**src/rtl/rst_seq_pkg.sv**
```systemverilog
// -----------------------------------------------------------------------------
// rst_seq_pkg
//   Shared types and helpers for the multi-domain reset sequencer.
//   - rst_seq_state_t : sequencer FSM states
//   - thr()           : release threshold for a channel index
// -----------------------------------------------------------------------------
package rst_seq_pkg;

   typedef enum logic [1:0] {
      ASSERT  = 2'd0,
      RELEASE = 2'd1,
      DONE    = 2'd2,
      HOLD    = 2'd3
   } rst_seq_state_t;

   // Edge count after RELEASE entry at which channel i deasserts.
   function automatic int unsigned thr(input int unsigned i,
                                       input int unsigned base,
                                       input int unsigned step);
      return base + (i * step);
   endfunction

endpackage

```
**src/rtl/rst_sync.sv**
```systemverilog
// -----------------------------------------------------------------------------
// rst_sync
//   Reset synchroniser: asserts asynchronously, deasserts DEPTH rising edges
//   after rst_n rises.
// Ports:
//   clk    in  system clock
//   rst_n  in  async active-low reset
//   rst_s  out synchronised active-low reset (1 = released)
// -----------------------------------------------------------------------------
module rst_sync #(
   parameter int unsigned DEPTH = 2
) (
   input  logic clk,
   input  logic rst_n,
   output logic rst_s
);

   logic [DEPTH-1:0] sync_r;

   // Shift a constant 1 through the chain once reset is released.
   always_ff @(posedge clk or negedge rst_n) begin
      if (!rst_n) begin
         sync_r <= '0;
      end else begin
         sync_r <= {sync_r[DEPTH-2:0], 1'b1};
      end
   end

   assign rst_s = sync_r[DEPTH-1];

endmodule

```
**src/rtl/rst_seq.sv**
```systemverilog
// -----------------------------------------------------------------------------
// rst_seq
//   Parametrised multi-domain reset sequencer. Synchronises the release of
//   the board reset, then deasserts NCH active-high resets in staggered order
//   (channel i at BASE_DLY + i*STEP_DLY edges after RELEASE entry). A
//   sw_rst_req pulse re-asserts every channel, holds them for HOLD_CYC edges
//   and re-runs the release sequence.
// Ports:
//   clk         in   system clock
//   rst_n       in   async active-low reset (asserts async, release synchronised)
//   sw_rst_req  in   1-cycle software reset request
//   rst_out     out  [NCH-1:0] active-high resets, bit i = channel i
//   seq_done    out  1 when every rst_out bit is 0
//   busy        out  1 while in HOLD or RELEASE
// Configuration:
//   RST_SEQ_DISPLAY_EN : simulation messages on each channel release and on
//                        sequence completion; logic is unchanged.
// -----------------------------------------------------------------------------
module rst_seq
   import rst_seq_pkg::*;
#(
   parameter int unsigned NCH         = 4,
   parameter int unsigned DLY_W       = 8,
   parameter int unsigned BASE_DLY    = 10,
   parameter int unsigned STEP_DLY    = 4,
   parameter int unsigned SYNC_STAGES = 2,
   parameter int unsigned HOLD_CYC    = 8
) (
   input  logic           clk,
   input  logic           rst_n,
   input  logic           sw_rst_req,
   output logic [NCH-1:0] rst_out,
   output logic           seq_done,
   output logic           busy
);

   localparam int unsigned      THR_LAST_I = thr(NCH - 32'd1, BASE_DLY, STEP_DLY);
   localparam logic [DLY_W-1:0] THR_LAST   = DLY_W'(THR_LAST_I);
   localparam logic [DLY_W-1:0] HOLD_LIM   = DLY_W'(HOLD_CYC);
   localparam longint unsigned  CNT_MAX    = (64'd1 << DLY_W) - 64'd1;

   // Reject configurations whose thresholds or hold count do not fit the counter.
   if ((64'(THR_LAST_I) > CNT_MAX) || (64'(HOLD_CYC) > CNT_MAX) ||
       (NCH < 32'd1) || (NCH > 32'd16) || (BASE_DLY < 32'd1) ||
       (SYNC_STAGES < 32'd2) || (HOLD_CYC < 32'd1)) begin : g_param_err
      $error("rst_seq: illegal parameter set (NCH=%0d DLY_W=%0d last threshold=%0d)",
             NCH, DLY_W, THR_LAST_I);
   end

   logic                 rst_s;
   rst_seq_state_t       state_r;
   rst_seq_state_t       state_nxt_s;
   logic [DLY_W-1:0]     cnt_r;
   logic [DLY_W-1:0]     cnt_nxt_s;
   logic [NCH-1:0]       rel_s;
   logic [NCH-1:0]       rst_out_r;
   logic [NCH-1:0]       rst_out_nxt_s;
   logic                 seq_done_r;
   logic                 seq_done_nxt_s;
   logic                 busy_r;
   logic                 busy_nxt_s;

   rst_sync #(
      .DEPTH (SYNC_STAGES)
   ) u_rst_sync (
      .clk   (clk),
      .rst_n (rst_n),
      .rst_s (rst_s)
   );

   // Per-channel release flag: evaluated on the next count so the registered
   // output falls on the very edge where the count reaches the threshold.
   for (genvar i = 0; i < NCH; i++) begin : g_thr
      localparam logic [DLY_W-1:0] THR_I = DLY_W'(thr(unsigned'(i), BASE_DLY, STEP_DLY));
      assign rel_s[i] = (cnt_nxt_s >= THR_I);
   end

   // Next-state and counter logic.
   always_comb begin
      state_nxt_s = state_r;
      cnt_nxt_s   = cnt_r;
      case (state_r)
         ASSERT: begin
            cnt_nxt_s = '0;
            if (rst_s) begin
               state_nxt_s = RELEASE;
            end else begin
               state_nxt_s = ASSERT;
            end
         end
         RELEASE: begin
            if (sw_rst_req) begin
               state_nxt_s = HOLD;
               cnt_nxt_s   = '0;
            end else begin
               // Saturate at the last threshold.
               if (cnt_r < THR_LAST) begin
                  cnt_nxt_s = cnt_r + DLY_W'(1);
               end else begin
                  cnt_nxt_s = cnt_r;
               end
               if (cnt_nxt_s == THR_LAST) begin
                  state_nxt_s = DONE;
               end else begin
                  state_nxt_s = RELEASE;
               end
            end
         end
         DONE: begin
            if (sw_rst_req) begin
               state_nxt_s = HOLD;
               cnt_nxt_s   = '0;
            end else begin
               state_nxt_s = DONE;
            end
         end
         HOLD: begin
            if (sw_rst_req) begin
               // A fresh request restarts the hold window.
               state_nxt_s = HOLD;
               cnt_nxt_s   = '0;
            end else if ((cnt_r + DLY_W'(1)) == HOLD_LIM) begin
               state_nxt_s = RELEASE;
               cnt_nxt_s   = '0;
            end else begin
               state_nxt_s = HOLD;
               cnt_nxt_s   = cnt_r + DLY_W'(1);
            end
         end
         default: begin
            state_nxt_s = ASSERT;
            cnt_nxt_s   = '0;
         end
      endcase
   end

   // Output values as a function of the state being entered.
   always_comb begin
      rst_out_nxt_s  = '1;
      seq_done_nxt_s = 1'b0;
      busy_nxt_s     = 1'b0;
      case (state_nxt_s)
         RELEASE: begin
            rst_out_nxt_s = ~rel_s;
            busy_nxt_s    = 1'b1;
         end
         DONE: begin
            rst_out_nxt_s  = ~rel_s;
            seq_done_nxt_s = 1'b1;
         end
         HOLD: begin
            busy_nxt_s = 1'b1;
         end
         ASSERT: begin
            rst_out_nxt_s = '1;
         end
         default: begin
            rst_out_nxt_s = '1;
         end
      endcase
   end

   // State, counter and registered outputs.
   always_ff @(posedge clk or negedge rst_n) begin
      if (!rst_n) begin
         state_r    <= ASSERT;
         cnt_r      <= '0;
         rst_out_r  <= '1;
         seq_done_r <= 1'b0;
         busy_r     <= 1'b0;
      end else begin
         state_r    <= state_nxt_s;
         cnt_r      <= cnt_nxt_s;
         rst_out_r  <= rst_out_nxt_s;
         seq_done_r <= seq_done_nxt_s;
         busy_r     <= busy_nxt_s;
      end
   end

   assign rst_out  = rst_out_r;
   assign seq_done = seq_done_r;
   assign busy     = busy_r;

`ifdef RST_SEQ_DISPLAY_EN
   for (genvar i = 0; i < NCH; i++) begin : g_disp
      // Report each channel release.
      always @(posedge clk) begin
         if (rst_n && rst_out_r[i] && !rst_out_nxt_s[i]) begin
            $display("%0t, Deasserting reset ch %0d", $time, i);
         end
      end
   end

   // Report sequence completion.
   always @(posedge clk) begin
      if (rst_n && (state_r != DONE) && (state_nxt_s == DONE)) begin
         $display("%0t, Reset sequence done", $time);
      end
   end
`else
`endif

endmodule
```
**config.mk**
```make
export PLATFORM = ihp-sg13g2
export DESIGN_NAME = rst_seq
export DESIGN_NICKNAME = d
export VERILOG_FILES = /design/src/rtl/rst_seq_pkg.sv /design/src/rtl/rst_sync.sv /design/src/rtl/rst_seq.sv
export SDC_FILE = /design/constraint.sdc
export NUM_CORES = 1
export LEC_CHECK = 0
export BUFFER_PORTS_ARGS = -buffer_cell sg13g2_buf_2
export CAP_MARGIN = 20
export CORE_AREA = 24 24 87 90
export CTS_CLUSTER_DIAMETER = 60
export DETAILED_ROUTE_END_ITERATION = 7
export DIE_AREA = 0 0 111 114
export GPL_ROUTABILITY_DRIVEN = 0
export PLACE_DENSITY = 0.72
export REMOVE_ABC_BUFFERS = 1
export SETUP_SLACK_MARGIN = 0.5
export SYNTH_ARGS = -nofsm -noshare
export SYNTH_HDL_FRONTEND = slang
export SYNTH_SLANG_ARGS = --single-unit
export TNS_END_PERCENT = 30
```
**constraint.sdc**
```tcl
create_clock -name clk -period 2.7 [get_ports clk]
set_clock_uncertainty 0.2 [all_clocks]
set_input_delay 0.27 -clock clk [delete_from_list [all_inputs] [get_ports clk]]
set_output_delay 0.27 -clock clk [all_outputs]
set_load 0.01 [all_outputs]
```
After elaboration in Yosys (flattened, before gate mapping)
Cells that the tools add are included. Widths: inputs -> output; s select.

Bits in registers: 18. Input port bits: 3. Output and inout bits: 6. Word-level logic and storage cells: 42.

$add $sub $neg: 1. Magnitude comparators: 5. Eq/ne operators: 8. Multiplexer cells: 18. Bitwise logic cells: 1. Reduce and logical (&&, ||, !) cells: 3.

Operators with widths (number): $mux 8 (7); $pmux 8 s4 (1); $ge 8x4->1 const B (2); $ge 8x5->1 const B (2); $add 8x1->8 const B (1); $eq 2x2->1 const B (4); $eq 8x4->1 const B (1); $eq 8x5->1 const B (1); $lt 8x5->1 const B (1); $mux 2 (4); $pmux 2 s4 (1); $eq 2x1->1 const B (2); $mux 1 (4); $mux 4 (1); $not 4->4 (1); $reduce_or 2->1 (2); $logic_not 2->1 (1).

Logic depth before layout (Yosys ltp)
Gate-level depths: netlist of run 1.

Word-level depth: 11. Depth in mapped cells: 7.

Hierarchy
From an unflattened synthesis of run 1, not the netlist that was laid out.

Cells, all modules: 152. Area, all modules: 2137.2 um^2.

By module, submodules not included: rst_seq (instances 1, cells each 149, area an instance 2032.0 um^2, sequential area each 734.8 um^2); rst_sync (instances 1, cells each 3, area an instance 105.2 um^2, sequential area each 98.0 um^2).

Worst setup path after synthesis of run 1
Ideal clock, no wire load.

Kind: flip-flop to flip-flop. Start point: reg cnt_r[0]. End point: reg rst_out_r[0], in the netlist rst_out[0]. Arrival: 1.081 ns. Slack: 1.292 ns. Cell stages (with the launch flop): 8. Buffers on the path: 1. Path through: dfrbpq_1 > buf_8 > nand3_1 > or3_1 > a221oi_1 > o21ai_1 > o21ai_1 > o21ai_1.

Word-level cells in the longest chain between the ends: 11. Elaborated cells between the ends (all ways): 23.

Ends and longest elaborated chain: from (decl) (RTL line rst_seq.sv:53) `logic [DLY_W-1:0] cnt_r;`; from (signal assigned) (RTL line rst_seq.sv:173) `cnt_r <= cnt_nxt_s;`; $add 8x1->8 or $lt 8x5->1 (tied branches); $mux 8 (RTL line rst_seq.sv:97) `if (cnt_r < THR_LAST) begin`; $mux 8 (RTL line rst_seq.sv:92) `if (sw_rst_req) begin`; $mux 8 (RTL line rst_seq.sv:82) `case (state_r)`; $eq 8x5->1 (RTL line rst_seq.sv:102) `if (cnt_nxt_s == THR_LAST) begin`; $mux 2 (RTL line rst_seq.sv:102); $mux 2 (RTL line rst_seq.sv:92); $pmux 2 s4 (RTL line rst_seq.sv:82); $eq 2x1->1 or $eq 2x2->1 (tied branches) (RTL line rst_seq.sv:142) `case (state_nxt_s)`; $reduce_or 2->1 (no source line); $mux 4 *; to (signal assigned) (RTL line rst_seq.sv:174) `rst_out_r <= rst_out_nxt_s;`; to (decl) (RTL line rst_seq.sv:56) `logic [NCH-1:0] rst_out_r;`.

Mark *: on every way between the ends. The rest lies on a longest branch, timed or not. The select of a mux whose other input is x is not followed.

Final worst setup path of run 1
Start point: in sw_rst_req. End point: reg rst_out_r[1], in the netlist rst_out[1].

Word-level cells in the longest chain between the ends: 5. Elaborated cells between the ends (all ways): 14.

Ends and longest elaborated chain: from (decl) (RTL line rst_seq.sv:31) `input logic sw_rst_req,`; $mux 8 (tied with other cells) (RTL line rst_seq.sv:118) `if (sw_rst_req) begin`; $pmux 8 s4 or $pmux 2 s4 (tied branches) (RTL line rst_seq.sv:82); $ge 8x4->1 (tied with other cells) (RTL line rst_seq.sv:75) `assign rel_s[i] = (cnt_nxt_s >= THR_I);`; $not 4->4 or $reduce_or 2->1 (tied branches); $mux 4 *.

Mark *: on every way between the ends. The rest lies on a longest branch, timed or not.

==> results of run 1 <==
state kept, by name (all words and copies together), names as in the netlist:
name,flops
u_rst_sync.sync_r,2
state_r,2
cnt_r,8
rst_out,4
seq_done,1
worst min-delay path by stage:
stage	startpoint	to	slack [ns]	cells past startpoint
finish	u_rst_sync.sync_r[0]$_DFF_PN0_	u_rst_sync.sync_r[1]$_DFF_PN0_	0.0008	0
global route	u_rst_sync.sync_r[0]$_DFF_PN0_	u_rst_sync.sync_r[1]$_DFF_PN0_	0.01	0
CTS	u_rst_sync.sync_r[0]$_DFF_PN0_	u_rst_sync.sync_r[1]$_DFF_PN0_	0.005	0
detailed placement	u_rst_sync.sync_r[0]$_DFF_PN0_	u_rst_sync.sync_r[1]$_DFF_PN0_	-0.01	0
global placement	u_rst_sync.sync_r[0]$_DFF_PN0_	u_rst_sync.sync_r[1]$_DFF_PN0_	-0.02	0
floorplan	u_rst_sync.sync_r[0]$_DFF_PN0_	u_rst_sync.sync_r[1]$_DFF_PN0_	-0.02	0
placed cells by master (no fill, tap or decap), drive strengths merged:
cell          n
buf          27
inv          18
dfrbpq       17
o21ai        15
a21oi        14
nor3         13
nor2         11
nand2         9
nor4          5
nand3         5
a22oi         4
a21o          3
xnor2         3
nand4         3
or3           2
and2          2
and3          2
nand2b        2
or2           2
a221oi        2
nand3b        1
xor2          1
dlygate4sd3   1
tiehi         1
cell type report:
type	count	area [um^2]	area share [%]
Clock buffer	5	45.4	2.14
Clock inverter	3	16.3	0.771
Inverter	15	81.6	3.85
Multi-Input combinational cell	99	945	44.6
Sequential cell	17	833	39.3
Tie cell	1	7.26	0.342
Timing Repair Buffer	23	191	8.99
stage by stage:
step	power, uW	std cells
after floorplan	368	132
after global placement	381	154
after detailed placement	382	154
after CTS	482	163
after global routing	498	163
final	480	163
cell families (layout without fill, tap and decap cells):
kind of cell    after synthesis  in the layout
other cells                   1              1
compound gates               38             38
simple gates                 57             57
buf+inv                      26             46
xor+xnor                      4              4
flops                        17             17
per-layer routing:
metal	GRT usage [%]	routed length, um	vias to the layer above
Metal4	0	324	2
Metal5	0	20	-
Metal2	12.4	1850	502
Metal3	6.42	1550	70
Metal1	-	-	543
synth_stat cells, drive strengths merged (3+ instances only):
cell / instances / area share, %
dfrbpq: 17 / 41
inv: 15 / 4.0
o21ai: 15 / 6.7
a21oi: 14 / 6.2
nor3: 13 / 5.8
buf: 11 / 8.3
nor2: 11 / 3.9
nand2: 9 / 3.2
nand3: 5 / 2.2
nor4: 5 / 2.7
a22oi: 4 / 2.1
a21o: 3 / 1.9
nand4: 3 / 1.6
xnor2: 3 / 2.1
worst max-delay path, stage by stage:
cell           delay, ns
dlygate4sd3_1       0.34
buf_2               0.08
buf_1               0.17
nor3_1              0.09
a221oi_1            0.21
o21ai_1             0.14
o21ai_1             0.19
o21ai_1             0.07
what timing repair did:
item / 4_1_cts / 5_1_grt
setup endpoints to repair: 0 / 0
endpoints found under the hold margin: 1 / 0
hold buffers: 1 / 0
power breakdown:
group	total [uW]	internal [uW]	switching (uW)
clock	102	40.2	61.5
sequential	341	339	2.04
combinational	36.5	12.7	23.7
==> metrics, run 1 <==
worst r2r dst=rst_out[3]$_DFF_PN1_; Layout Cell Area excl Fill=around 2100 um^2; DR vias=~1100; crit path kind=in2reg; Final Hold Vio Count=0; post-synthesis simple-gate area fraction=between 20% and 30%; H-tree lvl count=2; setup TNS=0 ns; Layout Nets=165; share of cells above drive strength 1=7.98%; Die ar.=around 13000 um^2; total track usage=about 4.5%; period utilisation layout=a little over three fifths; Leakage=0.113 uW; Pwr per Cell Area=226 nW/um^2; ant diodes=0; worst-skew pair later-pin latency=around 0.20 ns; worst hold path class=reg2reg; relative slew slack=86.8%; antenna viol nets, final=0; Cell Area, Placed=about 2000 um^2; CTS tree=built; Die Y=roughly 110 um; Starting DRT DRC Count=about 150; worst hold margin=0.000804 ns; crit end category=register; HPWL after DPL=2.88 mm; synth warn=1; CTS root buffer=buf_2; max-slew violation count=0; number of global-route vias before repair=1005; post-CTS setup buffers=0; Initial Util=between 50% and 60%; wire length per cell=around 23 um; worst reg-to-reg setup slack=approximately 1.1 ns; crit start category=input pin; Worst EP arrival=between 1.5 and 2 ns; floorplan core area=3800 um^2; CTS buffer count=5; initial antenna violation count=0; count of cell types in the netlist=26; Final WS setup=just over 1 ns; Clk pin slew, worst setup/hold paths=0.05 ns; DR vias/cell=between 6 and 7; Compound-Gate Fraction of Synth Area=18.4%; Critical Path Source=sw_rst_req; VDD IR-drop max=between 3 and 4 mV; Worst Path Max Fanout=8; sequential fraction of the synthesis area=between 40 and 50%; xor-xnor portion of the synthesized cell area=~2.9%; Util after Layout=a little under three fifths; reg2reg start=state_r[0]$_DFF_PN0_; input/output buffers=8; Peak Freq=a little under 600 MHz; # setup viols final=0; GR Overflow Total=0; mapped cell area=2040 um^2; Die Wd=about 110 um; Clock Sinks=17; Filler Cell Count=between 200 and 250; cts repair resizes=0; outcome=finished, final reports clean; crit path time final=1.69 ns; Least-Margin Pin Slew=0.332 ns; Residual DRC=0; Max-cap violations=0; pin count of the biggest net entering global routing=9; Primary FF master, synth=dfrbpq_1; unrepaired setup endpoints after global routing=false; max-fanout violation count=0; tap cells=0; pre-CTS setup slack=1.10 ns; Avg Inst Size Synth=between 10 and 15 um^2; Syn-to-layout area delta=4.10%; Worst Path Required=2.57 ns; cell count after synthesis=143; # IOs=9; synthesized flop and latch total=17; DRT Wirelength=approximately 3.7 mm; clock buffer depth=2; mux contribution to synthesized area=0%; first-pass GRT wire length=between 6 and 7 mm; Core Rows=16; drt pass-1 iters=4; R2R cell count=8; Setup crit end=rst_out[1]$_DFF_PN1_; main combinational cell family by area after synthesis=simple AND/OR/NAND/NOR gates
Power figures use the tool's default switching activity.
==> run 2: changes to the inputs <==
PLACE_DENSITY = 0.75   (was 0.72)
clock period = 1.49 ns   (was 2.7 ns; I/O delays follow)
==> metrics, run 2 (synthesis gave the netlist of run 1 again) <==
outcome=finished, final reports clean; Clk pin slew, worst setup/hold paths=around 0.050 ns; DRT Wirelength=approximately 4.0 mm; Pwr per Cell Area=approximately 370 nW/um^2; DR vias=around 1200; Max-cap violations=0; DR WL Metal4=~440 um; CTS root buffer=buf_2; Least-Margin Pin Slew=0.209 ns; Metal2 wire length=~2.0 mm; share of cells above drive strength 1=approximately 16%; HPWL after DPL=2.90 mm; crit path time final=1.47 ns; input/output buffers=8; ant diodes=0; unrepaired setup endpoints after global routing=true; first-pass GRT wire length=around 6.5 mm; most frequent cells in the layout=buf_1, buf_2, inv_1; Leakage=~0.1 uW; Worst Path Max Fanout=4; initial antenna violation count=0; GR Overflow Total=0; tap cells=0; Filler Cell Count=between 200 and 250; Layout Nets=between 150 and 200; Peak Freq=just under 700 MHz; Syn-to-layout area delta=16.1%; crit end category=register; Die Wd=~110 um; worst-skew pair later-pin latency=0.19 ns; antenna viol nets, final=0; Largest register FFs=8; CTS buffer count=5; period utilisation layout=between 90% and 100%; Die ar.=12700 um^2; Clock Sinks=17; Die Y=about 110 um; # setup viols final=0; floorplan core area=between 3000 and 4000 um^2; pin count of the biggest net entering global routing=9; CTS tree=built; Starting DRT DRC Count=73; DR vias/cell=between 6 and 7; Biggest register=cnt_r; max-fanout violation count=0; max-slew violation count=0; Final Hold Vio Count=0; # IOs=9; clock buffer depth=2; commonest non-fill, non-tap cell in the layout=buf_1; relative slew slack=about 92%; Residual DRC=0; Worst Path Required=about 1.4 ns; wire length per cell=around 22 um; worst hold path class=in2reg; VDD IR-drop max=just under 2 mV; H-tree lvl count=2; Util after Layout=between 60% and 70%; total track usage=4.63%; Initial Util=~54%; Metal3 routed wirelength=1.58 mm; drt pass-1 iters=4; crit path kind=reg2reg; Power, Total=868 uW; crit start category=register; Worst EP arrival=about 1.3 ns; number of global-route vias before repair=1079; worst reg-to-reg setup slack=~0.024 ns; Core Rows=16
## run 2: routing by layer
metal	part of all wire, %	global-route usage, %
Metal2	50	12.8
Metal3	39	6.42
Metal5	0	0
Metal4	11	0.193
## run 2: metrics by stage
| stage | setup TNS [ns] | area [um^2] | hold slack (ns) | cells | setup slack [ns] |
|---|---|---|---|---|---|
| after floorplan | 0 | 1870 | -0.0164 | 132 | 0.0577 |
| after global placement | 0 | 2110 | -0.0148 | 163 | 0.0130 |
| after detailed placement | -0.0125 | 2110 | -0.0134 | 163 | -0.00996 |
| after CTS | 0 | 2300 | 0.0233 | 182 | 0.0800 |
| after global routing | -0.303 | 2360 | 0.0436 | 186 | -0.0818 |
| final | 0 | 2360 | 0.0364 | 186 | 0.0237 |
## run 2: final timing paths
check	start	to	depth (start not counted)
setup / recovery	cnt_r[4]$_DFF_PN0_	rst_out[0]$_DFF_PN1_	6
max in group asynchronous	rst_n	seq_done$_DFF_PN0_	2
min in group asynchronous	rst_n	u_rst_sync.sync_r[1]$_DFF_PN0_	2
hold / removal	sw_rst_req	cnt_r[5]$_DFF_PN0_	3
setup reg to reg	cnt_r[4]$_DFF_PN0_	rst_out[0]$_DFF_PN1_	6
hold reg to reg	u_rst_sync.sync_r[1]$_DFF_PN0_	state_r[0]$_DFF_PN0_	2
## run 2: layout make-up
type / instances / area [um^2] / share of cell area, %
multi-input cells: 99 / 971 / 41.1
flip-flops and latches: 17 / 840 / 35.5
repair buffers: 46 / 401 / 17.0
inverters: 15 / 83.5 / 3.53
clock buffers: 5 / 45.4 / 1.92
clock inverters: 3 / 16.3 / 0.691
tie cells: 1 / 7.26 / 0.307
## run 2: worst max-delay path: stages, from the launching register on
cell and delay [ns]:
dfrbpq_2 0.21, nand3_1 0.12, or3_1 0.19, a221oi_1 0.20, o21ai_1 0.13, o21ai_1 0.22, o21ai_1 0.08
## run 2: repair_timing
item / in CTS / in global routing
resized for setup: 7 / 10
endpoints found under the hold margin: 5 / 0
hold buffers: 3 / 0
setup endpoints to repair: 16 / 16
pin swaps: 6 / 8
setup buffers: 8 / 4
## run 2: report_power, final
part	switching, uW	internal (uW)
Clock	102	72.6
Combinational	45.2	29.5
Sequential	2.87	616
Total	150	718
==> run 3: changes to the inputs <==
CELL_PAD_IN_SITES_DETAIL_PLACEMENT = 0   (was default)
CELL_PAD_IN_SITES_GLOBAL_PLACEMENT = 2   (was default)
CORE_AREA = default   (was 24 24 87 90)
CORE_MARGIN = 24   (was default)
CORE_UTILIZATION = 35   (was default)
DIE_AREA = default   (was 0 0 111 114)
PLACE_DENSITY = default   (was 0.75)
PLACE_DENSITY_LB_ADDON = 0.1   (was default)
==> metrics, run 3 (synthesis gave the netlist of run 1 again) <==
Starting DRT DRC Count=57; total track usage=around 3.8%; commonest non-fill, non-tap cell in the layout=buf_1; Clk pin slew, worst setup/hold paths=about 0.040 ns; antenna viol nets, final=0; clock buffer depth=2; # setup viols final=0; unrepaired setup endpoints after global routing=true; ant diodes=0; R2R cell count=7; tap cells=0; post-route insts no fill=182; Pwr per Cell Area=400 nW/um^2; Peak Freq=between 600 and 700 MHz; Biggest register=cnt_r; worst hold path class=in2reg; Syn-to-layout area delta=15.4%; Util after Layout=between 40 and 50%; DR vias=1112; Crit-path slowest cell=o21ai_1; Die Wd=~120 um; Worst Path Required=approximately 1.4 ns; Layout Cell Area excl Fill=~2300 um^2; Largest register FFs=8; share of cells above drive strength 1=around 16%; Max-cap violations=0; floorplan core area=approximately 5400 um^2; Layout Nets=between 150 and 200; Die ar.=about 15000 um^2; H-tree lvl count=2; # IOs=9; crit path buf inv count=1; Initial Util=37.4%; crit path time final=between 1 and 1.5 ns; Leakage=0.199 uW; CTS root buffer=buf_4; Worst EP arrival=1.30 ns; Worst Path Max Fanout=8; crit end category=register; relative slew slack=just over 90%; CTS tree=built; most frequent cells in the layout=buf_1, inv_1, buf_2; Worst path depth=7; initial antenna violation count=0; crit start category=register; worst-skew pair later-pin latency=between 0.15 and 0.2 ns; Filler Cell Count=between 300 and 400; first-pass GRT wire length=approximately 6.7 mm; crit path kind=reg2reg; hold depth=3; wire length per cell=22.3 um; max-fanout violation count=0; Die Y=around 120 um; worst hold margin=roughly 0.053 ns; VDD IR-drop max=~4 mV; max-slew violation count=0; CP cell instances=buf_1, and3_1, nand3_1, o21ai_1, a221oi_1, o21ai_1, o21ai_1; delay-heaviest family, CP=compound AO/OA/AOI/OAI gates; Residual DRC=0; period utilisation layout=96.6%; Inst Count DP=approximately 170; number of global-route vias before repair=between 1000 and 1500; pin count of the biggest net entering global routing=9; Least-Margin Pin Slew=approximately 0.23 ns; Cell Area, Placed=between 2000 and 2500 um^2; DR vias/cell=roughly 6.1; drt pass-1 iters=4; HPWL after DPL=~3.1 mm; outcome=finished, final reports clean; input/output buffers=8; Core Rows=19; DRT Wirelength=between 4 and 5 mm; Clock Sinks=17; most frequent CP cell=o21ai_1; setup TNS=0 ns; Final Hold Vio Count=0; GR Overflow Total=0; CTS buffer count=5; Worst path max stage delay=around 0.21 ns
## run 3: cell types whose count changed in the layout (fill, tap and decap cells not counted), sizes merged
cell and change:
buf -4
## run 3: cell type report
cell class | instances | area [um^2] | area share, %
Inverter | 15 | 83.5 | 3.55
Timing Repair Buffer | 42 | 361 | 15.4
Sequential cell | 17 | 840 | 35.8
Tie cell | 1 | 7.26 | 0.309
Multi-Input combinational cell | 99 | 969 | 41.2
Clock inverter | 3 | 16.3 | 0.695
Clock buffer | 5 | 72.6 | 3.09
## run 3: final timing paths
path                                                     start                    to  slack (ns)
worst max-delay path                        cnt_r[2]$_DFF_PN0_  rst_out[1]$_DFF_PN1_        0.05
worst min-delay path                                sw_rst_req    cnt_r[5]$_DFF_PN0_        0.05
worst max register to register              cnt_r[2]$_DFF_PN0_  rst_out[1]$_DFF_PN1_        0.05
worst min register to register  u_rst_sync.sync_r[1]$_DFF_PN0_  state_r[0]$_DFF_PN0_        0.16
max in group asynchronous                                rst_n    cnt_r[3]$_DFF_PN0_        0.76
min in group asynchronous                                rst_n    cnt_r[2]$_DFF_PN0_        0.20
## run 3: report_power, final
group / switching (uW) / internal [uW]
sequential: 2.92 / 619
combinational: 47.1 / 29.1
clock: 111 / 129
total: 161 / 778
## run 3: stage by stage
| step | setup WS [ns] | power, uW |
|---|---|---|
| 3_5_place_dp | 0.0122 | 695 |
| 5_1_grt | -0.0571 | 971 |
| 3_3_place_gp | 0.0133 | 696 |
| 4_1_cts | 0.0572 | 938 |
| 6_report | 0.0502 | 939 |
| 2_1_floorplan | 0.0577 | 667 |
## run 3: timing repair
item                                    CTS  global route
endpoints found under the hold margin     3             0
hold buffers                              3             0
endpoints found under the setup margin   16            16
setup buffers                             2             3
pin swaps                                 5             4
resized for setup                         3             9
## run 3: per-layer routing
metal	wire [um]	track usage, %	vias up
Metal2	2200	9.45	508
Metal1	-	-	582
Metal3	1760	6.02	22
Metal5	0	0	-
Metal4	107	0	0
## run 3: worst min-delay path, cell delays in order
cell and delay [ns]:
buf_2 0.08, inv_1 0.09, and2_1 0.09
